$ cat config.mk
export PLATFORM = ihp-sg13g2
export DESIGN_NAME = sprite_reg_writer_flat
export DESIGN_NICKNAME = d
export VERILOG_FILES = /design/src/rtl/sprite_reg_writer_if.sv /design/src/rtl/sprite_reg_writer.sv /design/src/flat_wrapper.sv
export SDC_FILE = /design/constraint.sdc
export NUM_CORES = 1
export LEC_CHECK = 0
export ABC_AREA = 0
export BUFFER_PORTS_ARGS = -buffer_cell sg13g2_buf_2
export CAP_MARGIN = 20
export CELL_PAD_IN_SITES_DETAIL_PLACEMENT = 0
export CELL_PAD_IN_SITES_GLOBAL_PLACEMENT = 1
export CORE_ASPECT_RATIO = 0.7
export CORE_MARGIN = 20
export CORE_UTILIZATION = 49
export DETAILED_ROUTE_END_ITERATION = 10
export PLACE_DENSITY_LB_ADDON = 0.1
export SYNTH_ARGS = -nofsm -noshare
export SYNTH_HDL_FRONTEND = slang
export SYNTH_SLANG_ARGS = --single-unit
$ cat constraint.sdc
create_clock -name clk -period 3.4 [get_ports clk]
set_input_delay 0.51 -clock clk [delete_from_list [all_inputs] [get_ports clk]]
set_output_delay 0.51 -clock clk [all_outputs]
set_load 0.1 [all_outputs]
$ cat src/rtl/sprite_reg_writer_if.sv
// Write/burst request bus into the sprite channel register bank.
// The master offers beats and burst requests; the slave returns wr_ready.
interface sprite_reg_writer_if;
   logic        wr_valid;
   logic        wr_ready;
   logic [3:0]  wr_addr;
   logic [31:0] wr_data;
   logic        burst_start;
   logic [3:0]  burst_base;
   logic [3:0]  burst_cnt;

   modport master (
      output wr_valid, wr_addr, wr_data, burst_start, burst_base, burst_cnt,
      input  wr_ready
   );

   modport slave (
      input  wr_valid, wr_addr, wr_data, burst_start, burst_base, burst_cnt,
      output wr_ready
   );
endinterface

$ cat src/rtl/sprite_reg_writer.sv
// Sixteen 32-bit sprite channel registers, written singly or by an
// auto-incrementing burst that wraps modulo 16.
//
//   state | meaning
//   ------+-----------------------------------------------------------
//   IDLE  | single writes accepted; burst_start launches a burst
//   BURST | each accepted beat writes channel at ptr, ptr++, beats--
//   DONE  | one-cycle burst_done pulse, no beats accepted
module sprite_reg_writer (
   input  logic                  clk,
   input  logic                  reset_n,
   sprite_reg_writer_if.slave    bus,
   input  logic                  clear_all,
   output logic [511:0]          channels,
   output logic [15:0]           written,
   output logic [15:0]           last_sel,
   output logic                  busy,
   output logic                  burst_done
);

   typedef enum logic [1:0] {IDLE, BURST, DONE} state_t;

   state_t      state;
   logic [3:0]  ptr;
   logic [3:0]  beats;
   logic        accept;
   logic [3:0]  wa;

   // burst_start in IDLE steals the cycle, so a coincident beat is refused
   assign bus.wr_ready = !clear_all &&
                         ((state == BURST) || ((state == IDLE) && !bus.burst_start));
   assign accept       = bus.wr_valid && bus.wr_ready;
   assign wa           = (state == BURST) ? ptr : bus.wr_addr;

   always_ff @(posedge clk or negedge reset_n) begin
      if (!reset_n) begin
         state      <= IDLE;
         ptr        <= 4'd0;
         beats      <= 4'd0;
         channels   <= '0;
         written    <= '0;
         last_sel   <= '0;
         busy       <= 1'b0;
         burst_done <= 1'b0;
      end else if (clear_all) begin
         state      <= IDLE;
         ptr        <= 4'd0;
         beats      <= 4'd0;
         channels   <= '0;
         written    <= '0;
         last_sel   <= '0;
         busy       <= 1'b0;
         burst_done <= 1'b0;
      end else begin
         if (accept) begin
            channels[{wa, 5'd0} +: 32] <= bus.wr_data;
            written[wa]                <= 1'b1;
            last_sel                   <= 16'd1 << wa;
         end
         case (state)
            IDLE: begin
               if (bus.burst_start) begin
                  state <= BURST;
                  ptr   <= bus.burst_base;
                  beats <= bus.burst_cnt;
                  busy  <= 1'b1;
               end
            end
            BURST: begin
               if (accept) begin
                  ptr <= ptr + 4'd1;
                  if (beats == 4'd0) begin
                     state      <= DONE;
                     burst_done <= 1'b1;
                  end else begin
                     beats <= beats - 4'd1;
                  end
               end
            end
            DONE: begin
               state      <= IDLE;
               busy       <= 1'b0;
               burst_done <= 1'b0;
            end
            default: begin
               state      <= IDLE;
               busy       <= 1'b0;
               burst_done <= 1'b0;
            end
         endcase
      end
   end

endmodule

$ cat src/flat_wrapper.sv
// flat-port wrapper written by rule: the top's interface ports become plain ports
module sprite_reg_writer_flat 
  (clk, reset_n, clear_all, channels, written, last_sel, busy, burst_done, bus_wr_valid, bus_wr_addr, bus_wr_data, bus_burst_start, bus_burst_base, bus_burst_cnt, bus_wr_ready);
  sprite_reg_writer_if bus_i ();
  input  logic clk;
  input  logic reset_n;
  input  logic clear_all;
  output logic [511:0] channels;
  output logic [15:0] written;
  output logic [15:0] last_sel;
  output logic busy;
  output logic burst_done;
  input wire logic [$bits(bus_i.wr_valid)-1:0] bus_wr_valid;
  input wire logic [$bits(bus_i.wr_addr)-1:0] bus_wr_addr;
  input wire logic [$bits(bus_i.wr_data)-1:0] bus_wr_data;
  input wire logic [$bits(bus_i.burst_start)-1:0] bus_burst_start;
  input wire logic [$bits(bus_i.burst_base)-1:0] bus_burst_base;
  input wire logic [$bits(bus_i.burst_cnt)-1:0] bus_burst_cnt;
  output wire logic [$bits(bus_i.wr_ready)-1:0] bus_wr_ready;
  assign bus_i.wr_valid = bus_wr_valid;
  assign bus_i.wr_addr = bus_wr_addr;
  assign bus_i.wr_data = bus_wr_data;
  assign bus_i.burst_start = bus_burst_start;
  assign bus_i.burst_base = bus_burst_base;
  assign bus_i.burst_cnt = bus_burst_cnt;
  assign bus_wr_ready = bus_i.wr_ready;
  sprite_reg_writer u_core (.clk(clk), .reset_n(reset_n), .bus(bus_i), .clear_all(clear_all), .channels(channels), .written(written), .last_sel(last_sel), .busy(busy), .burst_done(burst_done));
endmodule
==> results_dict.tcl, run 1 <==
set metrics [dict create \
    tns_ns 0 \
    grt_max_degree 17 \
    tritoncts "built" \
    die_y_microns 300.6 \
    syn_inst 2156 \
    cp.required_ns 3.61 \
    worstSetupEndpointType "register" \
    drv_fanout 1 \
    worst_clock_skew_ns 0.007042 \
    period_needed_ns 2.307 \
    gp_congestion 0.5548 \
    synth-seq-cells 556 \
    yosysSeqAreaShare_pct 57.31 \
    cts_hold_buf 0 \
    setup_viol 0 \
    drc 0 \
    post-cts-setup-buffers 0 \
    yosys_most_used_dff "dfrbpq_1" \
    yosysTopAreaCell "dfrbpq_1" \
    irDropWorstVdd_v 0.005039 \
    fin_crit_sh_pct 67.85 \
    postRouteAntennaNets 0 \
    violations "fanout limit" \
    power_frac_comb_pct 6.7 \
    clock_path_buffers 3 \
    start_kind "register" \
    grt_antenna_before_repair 0 \
    coreArea_sq_um 95620 \
    pwr-share-seq_pct 55.4 \
    powerDensity_nw_per_um2 289.9 \
    grt_pass1_wl_microns 175400 \
    wl_per_cell_microns 41.45 \
    nets 3038 \
    pre_cts_slack_ns 0.8733 \
    outcome "finished with violations" \
    clock_power_share_pct 37.9 \
    hp-class "reg2reg" \
    cts.sinks 556 \
    cts_htree_levels 4 \
    drt_iter0_drc 894 \
    crit_type "reg2reg" \
    clk_pin_slew_worst_paths_ns 0.02 \
    drive_above_1_share_pct 24.78 \
    fmax_mhz 433.5 \
    tightestPinTransition_ns 0.7243 \
    cts_buffers 87 \
    syn_nets 2205 \
    p_sw_mw 2.910 \
    grtUsageTotal_pct 12.55 \
    final_common_cell "buf_2" \
    fillers 4859 \
    maxSlewHeadroom_pct 71.11 \
    rsz0062_at_grt "no" \
    port-buffer-count 595 \
    worstPathArrival_ns 2.52 \
    clock_latency_ns 0.33 \
    postCtsResizedCells 0 \
    synthDistinctLibCells 29 \
    p_leak_nw 2866 \
    worstPathMaxFanout 8 \
    netlist_top_cells_area "dfrbpq_1 57%, mux2_1 16%, nor2b_1 8.2%, buf_16 3.1%, o21ai_1 2.5%" \
    syn_area_sq_um 47530 \
    cap_violations 0 \
    setup_slack_ns 1.093 \
    internal_power_mw 13.42 \
    rows 68 \
    yosys_warnings 1 \
    finalPower_mw 16.33 \
    grt_pass1_vias 20120 \
    swShare_pct 17.82 \
    vias 19210 \
    netlist.area_leader.share_pct 57.31 \
    fin_util_pct 58.90 \
    synthToLayoutAreaGrowth_pct 18.50 \
    start_util_pct 49.70 \
    place_hpwl_microns 98500 \
    root_buffer "buf_16" \
    hold_violations 0 \
    dr.pass1.iters 4 \
    io_pins 596 \
    taps 0 \
    avgViaCountPerCell 6.407 \
    layout_common_cells "605 x buf_2, 556 x dfrbpq_1, 430 x nor2b_1" \
    grt_overflow_total 0 \
    die_w_microns 412.2 \
    synth_area_per_cell_sq_um 22.04 \
    antennaDiodeCount 0 \
    wl_microns 124300 \
    slew_violations 0 \
    dieArea_sq_um 123900 \
]
[metal layers]
layer | global-route usage [%] | routed length, microns | vias up
Metal1 | - | - | 9366
Metal2 | 31.68 | 68060 | 9470
Metal3 | 19.60 | 53840 | 362
Metal4 | 0.2294 | 2359 | 9
Metal5 | 0 | 25 | -
[synthesized netlist by cell type (8+ instances only)]
cell type	count
a21oi_1	11
a21oi_2	32
and2_1	8
buf_1	94
buf_16	32
buf_2	30
buf_4	20
buf_8	44
dfrbpq_1	556
inv_1	68
mux2_1	429
nand2b_1	99
nand3_1	15
nand4_1	96
nor2_1	25
nor2b_1	430
o21ai_1	130
[path summary, 6_finish.rpt]
check                                   startpoint                   end  slack, ns  cells after the start
worst max register to register     u_core.state[0]  u_core.channels[300]       1.09                      8
worst min-delay path            u_core.written[10]    u_core.written[10]       0.29                      2
max in group asynchronous                  reset_n  u_core.channels[475]       1.86                      6
worst max-delay path               u_core.state[0]  u_core.channels[300]       1.09                      8
min in group asynchronous                  reset_n         u_core.ptr[3]       0.63                      2
worst min register to register  u_core.written[10]    u_core.written[10]       0.29                      2
[power groups by stage]
stage	sequential [mW]	combinational [mW]	clock, mW
finish	9.05	1.09	6.19
global placement	9.12	1.08	0
detailed placement	9.12	1.09	0
floorplan	9.42	0.473	0
CTS	9.05	1.09	6.20
global route	9.06	1.16	6.43
[area by class of cell]
cell class                 instances  area, sq um  area share (%)
clock buffer                      97         4400           7.812
multi-input combinational       1312        16180           28.74
clock inverter                     1        10.89         0.01933
inverter                          68        370.1          0.6572
timing repair buffer             964         8118           14.41
sequential                       556        27240           48.36
[metrics by stage]
stage	hold WS (ns)	instances	area, sq um
final	0.2853	2998	56320
after global placement	0.2808	2900	51910
after floorplan	0.2700	2156	47530
after CTS	0.2879	2998	56320
after global routing	0.3035	2998	56320
after detailed placement	0.2811	2900	51910
[state kept, by name (all words and copies together), names as in the netlist]
signal and cells:
u_core.channels 512, u_core.last_sel 16, u_core.written 16, u_core.beats 4, u_core.ptr 4, u_core.state 2, u_core.burst_done 1, u_core.busy 1
[critical path, cell delays in order (launching register included)]
cell and delay [ns]:
dfrbpq_1 0.27, nand2b_2 0.15, buf_1 0.18, mux2_1 0.28
buf_1 0.23, nand3_1 0.44, buf_2 0.28, buf_2 0.19
mux2_1 0.16
[cell families after synthesis]
| kind of cell | Yosys count | share of synthesized area, % |
|---|---|---|
| compound gates | 183 | 3.913 |
| mux | 431 | 16.46 |
| buf+inv | 288 | 8.636 |
| simple gates | 698 | 13.68 |
| flops | 556 | 57.31 |
(Power assumes the default switching activity.)
==> run 2: changes to the inputs <==
- CORE_UTILIZATION: 49 -> 46
- clock period: 3.4 -> 2.2 ns (I/O delays scaled with it)
==> results_dict.tcl, run 2 (same netlist as run 1, synthesis figures left out) <==
set metrics [dict create \
    outcome "finished with violations" \
    violations "fanout limit" \
    crit_type "reg2reg" \
    worstPathArrival_ns 2.06 \
    rsz0062_at_grt "no" \
    grt_max_degree 17 \
    cts_hold_buf 0 \
    placed_cell_area_sq_um 52390 \
    period_needed_ns 1.851 \
    path_buf_inv 3 \
    clock_power_share_pct 37.9 \
    hold_end "u_core.beats[3]" \
    cts.sinks 556 \
    ff_latch_area_sq_um 27240 \
    io_pins 596 \
    drt_iter0_drc 1005 \
    drc 0 \
    taps 0 \
    cap_violations 0 \
    fillers 5288 \
    internal_power_mw 20.75 \
    gp_congestion 0.5395 \
    multi_input_area_sq_um 16180 \
    start_util_pct 46.78 \
    clock_latency_ns 0.33 \
    p_sw_mw 4.516 \
    fin_crit_sh_pct 84.16 \
    grt_overflow_total 0 \
    rows 70 \
    avgViaCountPerCell 6.245 \
    fmax_mhz 540.1 \
    grtUsageTotal_pct 12.04 \
    stdcell_area_sq_um 56800 \
    worst_clock_skew_ns 0.006515 \
    final_cells 3038 \
    antennaDiodeCount 0 \
    grt_pass1_vias 20430 \
    largest-register "u_core.channels" \
    clock_path_buffers 3 \
    hp-class "in2reg" \
    ff2ff_path_depth 7 \
    drive_above_1_share_pct 25.35 \
    grt_pass1_wl_microns 177200 \
    place_hpwl_microns 100200 \
    largest_reg_flops 512 \
    dr.pass1.iters 5 \
    die_w_microns 424.2 \
    tns_ns 0 \
    cts_buffers 87 \
    setup_slack_ns 0.3486 \
    postCtsResizedCells 0 \
    irDropWorstVdd_v 0.006365 \
    wl_per_cell_microns 41.29 \
    swShare_pct 17.87 \
    layout_common_cells "616 x buf_2, 556 x dfrbpq_1, 430 x nor2b_1" \
    port-buffer-count 595 \
    reg2reg_from "u_core.state[0]" \
    maxSlewHeadroom_pct 86.22 \
    post-cts-setup-buffers 0 \
    crit_chain "nand2b_2 -> buf_1 -> mux2_1 -> buf_2 -> buf_1 -> a21oi_2 -> mux2_1" \
    worstSetupEndpointType "register" \
    wl_microns 125400 \
    tightestPinTransition_ns 0.3454 \
    p_leak_nw 3223 \
    cp_slowest_stage_delay_ns 0.30 \
    die_y_microns 308.9 \
    cts_htree_levels 4 \
    synthToLayoutAreaGrowth_pct 19.52 \
    powerDensity_nw_per_um2 444.9 \
    pre_cts_slack_ns 0.3004 \
    power_frac_comb_pct 6.8 \
    worstPathMaxFanout 8 \
    top_regs "u_core.channels x512, u_core.last_sel x16, u_core.written x16" \
    postRouteAntennaNets 0 \
    clk_pin_slew_worst_paths_ns 0.02 \
    vias 18970 \
    critical_path.top_delay_family "buffers and inverters" \
    holdPathStages 3 \
    slew_violations 0 \
    dieArea_sq_um 131000 \
    hold_violations 0 \
    final_common_cell "buf_2" \
    tritoncts "built" \
    reg2reg_slack_ns 0.35 \
    nets 3078 \
    cpMaxStageDelayCell "buf_1" \
    pwr-share-seq_pct 55.3 \
    rr_endpoint "u_core.channels[214]" \
    setup_viol 0 \
    grt_antenna_before_repair 0 \
    cp.required_ns 2.41 \
    finalPower_mw 25.27 \
    coreArea_sq_um 101600 \
    dpl.cell_count 2940 \
    holdCritStartpoint "bus_burst_cnt[3]" \
    drv_fanout 1 \
    start_kind "register" \
    root_buffer "buf_16" \
]
==> run 2: cell types whose count changed in the layout (fill, tap and decap cells not counted) <==
cell,previous run,this run
buf_2,605,616
buf_4,1,11
buf_1,357,370
buf_8,1,7
==> run 2: layer usage <==
| layer | GRT usage [%] | vias up | wire (microns) |
|---|---|---|---|
| Metal1 | - | 9464 | - |
| Metal2 | 30.11 | 9277 | 69350 |
| Metal3 | 19.00 | 230 | 54300 |
| Metal4 | 0.1544 | 2 | 1747 |
| Metal5 | 0 | - | 34 |
==> run 2: area by class of cell <==
| type | instances | share of cell area, % |
|---|---|---|
| clock inverters | 1 | 0.01917 |
| inverters | 68 | 0.6516 |
| flip-flops and latches | 556 | 47.95 |
| multi-input cells | 1312 | 28.49 |
| clock buffers | 97 | 7.746 |
| repair buffers | 1004 | 15.14 |
==> run 2: worst min-delay path, stage by stage <==
cell     delay, ns
buf_2         0.06
nand2_1       0.04
a22oi_1       0.06
==> run 2: how the worst max path moves through the flow <==
stage                     cells past startpoint  slack (ns)            start                    to
after floorplan                               3        0.74        clear_all          bus_wr_ready
after global placement                        9        0.33        clear_all   u_core.channels[38]
after detailed placement                      9        0.30        clear_all   u_core.channels[71]
after CTS                                     7        0.34  u_core.state[0]  u_core.channels[358]
after global routing                          7        0.18  u_core.state[0]  u_core.channels[361]
final                                         7        0.35  u_core.state[0]  u_core.channels[214]
==> run 2: power by group through the flow <==
stage	Clock, mW	Combinational [mW]	Sequential (mW)
floorplan	0	0.732	14.6
global placement	0	1.70	14.1
detailed placement	0	1.72	14.1
CTS	9.59	1.72	14.0
global route	9.97	1.82	14.0
finish	9.58	1.71	14.0
==> run 2: through the flow <==
stage	util [%]	hold slack (ns)
floorplan	-	0.2700
global placement	51.56	0.2806
detailed placement	51.56	0.2859
CTS	55.90	0.1253
global route	55.90	0.1411
finish	55.90	0.2003
==> run 3: changes to the inputs <==
- CORE_UTILIZATION: 46 -> 41
- clock period: 2.2 -> 1.7 ns (I/O delays scaled with it)
==> results_dict.tcl, run 3 (same netlist as run 1, synthesis figures left out) <==
set metrics [dict create \
    grtUsageTotal_pct 11.31 \
    grt_max_degree 17 \
    irDropWorstVdd_v 0.01139 \
    metal4_usage_pct 0.06306 \
    maxSlewHeadroom_pct 88.18 \
    use_metal3_pct 17.98 \
    cts_buffers 87 \
    wl_metal4_microns 2056 \
    period_needed_ns 1.570 \
    start_util_pct 41.79 \
    cts_hold_buf 0 \
    dr.pass1.iters 5 \
    synthToLayoutAreaGrowth_pct 20.62 \
    final_common_cell "buf_2" \
    drt_iter0_drc 907 \
    metal3WireLength_microns 57460 \
    clk_pin_slew_worst_paths_ns 0.02 \
    clock_latency_ns 0.33 \
    cts.sinks 556 \
    antennaDiodeCount 0 \
    violations "fanout limit" \
    cts_htree_levels 4 \
    clock_path_buffers 3 \
    largest_reg_flops 512 \
    setup_viol 0 \
    powerDensity_nw_per_um2 572.2 \
    coreArea_sq_um 113700 \
    drc 0 \
    vias 19050 \
    io_pins 596 \
    avgViaCountPerCell 6.248 \
    tritoncts "built" \
    wl_metal2_microns 71340 \
    cp.required_ns 1.91 \
    grt_overflow_total 0 \
    wl_microns 130900 \
    finalPower_mw 32.80 \
    root_buffer "buf_16" \
    die_w_microns 446.9 \
    postCtsResizedCells 0 \
    worstSetupEndpointType "register" \
    outcome "finished with violations" \
    hp-class "in2reg" \
    tightestPinTransition_ns 0.2964 \
    post-cts-setup-buffers 0 \
    grt_antenna_before_repair 0 \
    fillers 6310 \
    largest-register "u_core.channels" \
    ff2ff_path_depth 7 \
    wl_per_cell_microns 42.92 \
    rows 74 \
    crit_type "reg2reg" \
    hold_violations 0 \
    p_leak_nw 3940 \
    tns_ns 0 \
    holdPathStages 3 \
    rsz0062_at_grt "no" \
    grt_pass1_wl_microns 184000 \
    cap_violations 0 \
    worstPathArrival_ns 1.78 \
    top_regs "u_core.channels x512, u_core.last_sel x16, u_core.written x16" \
    drv_fanout 1 \
    hold_ws_ns 0.1278 \
    nets 3089 \
    dieArea_sq_um 145200 \
    place_hpwl_microns 104500 \
    worstPathMaxFanout 8 \
    drive_above_1_share_pct 27.98 \
    gp_congestion 0.5761 \
    die_y_microns 324.9 \
    grt-busiest-layer "Metal2" \
    taps 0 \
    start_kind "register" \
    fmax_mhz 636.8 \
    layout_common_cells "671 x buf_2, 556 x dfrbpq_1, 430 x nor2b_1" \
    slew_violations 0 \
    fin_crit_sh_pct 92.38 \
    worst_clock_skew_ns 0.007714 \
    port-buffer-count 595 \
    postRouteAntennaNets 0 \
    grt_pass1_vias 20710 \
    grt_use_metal2_pct 28.19 \
]
[run 3: cell count changes in the layout (fill, tap and decap cells not counted)]
| cell | change |
|---|---|
| buf_16 | +2 |
| buf_2 | +55 |
| buf_8 | +9 |
| buf_4 | +17 |
| buf_1 | -72 |
[run 3: path summary, 6_finish.rpt]
check | startpoint | end | slack, ns
worst min register to register | u_core.written[0] | u_core.written[0] | 0.29
worst max-delay path | u_core.state[1] | u_core.channels[413] | 0.13
worst min-delay path | bus_burst_cnt[3] | u_core.beats[3] | 0.13
max in group asynchronous | reset_n | u_core.channels[241] | 0.80
min in group asynchronous | reset_n | u_core.channels[55] | 0.36
worst max register to register | u_core.state[1] | u_core.channels[413] | 0.13
[run 3: worst max-delay path: stages, from the launching register on]
cell,delay (ns)
dfrbpq_1,0.19
nand2b_2,0.15
buf_2,0.15
mux2_2,0.19
nand3_1,0.22
buf_2,0.21
buf_2,0.18
mux2_1,0.16
[run 3: stage by stage]
stage	util (%)	worst slack (ns)	instance area [sq um]	instances
after floorplan	-	0.3928	47530	2156
after global placement	46.53	0.1055	52920	2951
after detailed placement	46.53	0.08000	52920	2951
after CTS	50.41	0.06131	57330	3049
after global routing	50.41	0.02135	57330	3049
final	50.41	0.1296	57330	3049
[run 3: layout make-up]
class / count / area, sq um / area share [%]
clock buffers: 97 / 4400 / 7.675
clock inverters: 1 / 10.89 / 0.01899
inverters: 68 / 370.1 / 0.6457
multi-input cells: 1312 / 16180 / 28.23
flip-flops and latches: 556 / 27240 / 47.51
repair buffers: 1015 / 9125 / 15.92
[run 3: power breakdown]
group | internal (mW) | switching, mW | total, mW
logic | 0.620 | 1.66 | 2.28
registers | 18.0 | 0.101 | 18.1
clock network | 8.28 | 4.13 | 12.4
total | 26.9 | 5.89 | 32.8
[run 3: layer usage]
| metal | part of all wire [%] | up-vias |
|---|---|---|
| Metal1 | - | 9456 |
| Metal2 | 55 | 9345 |
| Metal3 | 44 | 248 |
| Metal4 | 1.6 | 0 |
| Metal5 | 0 | - |
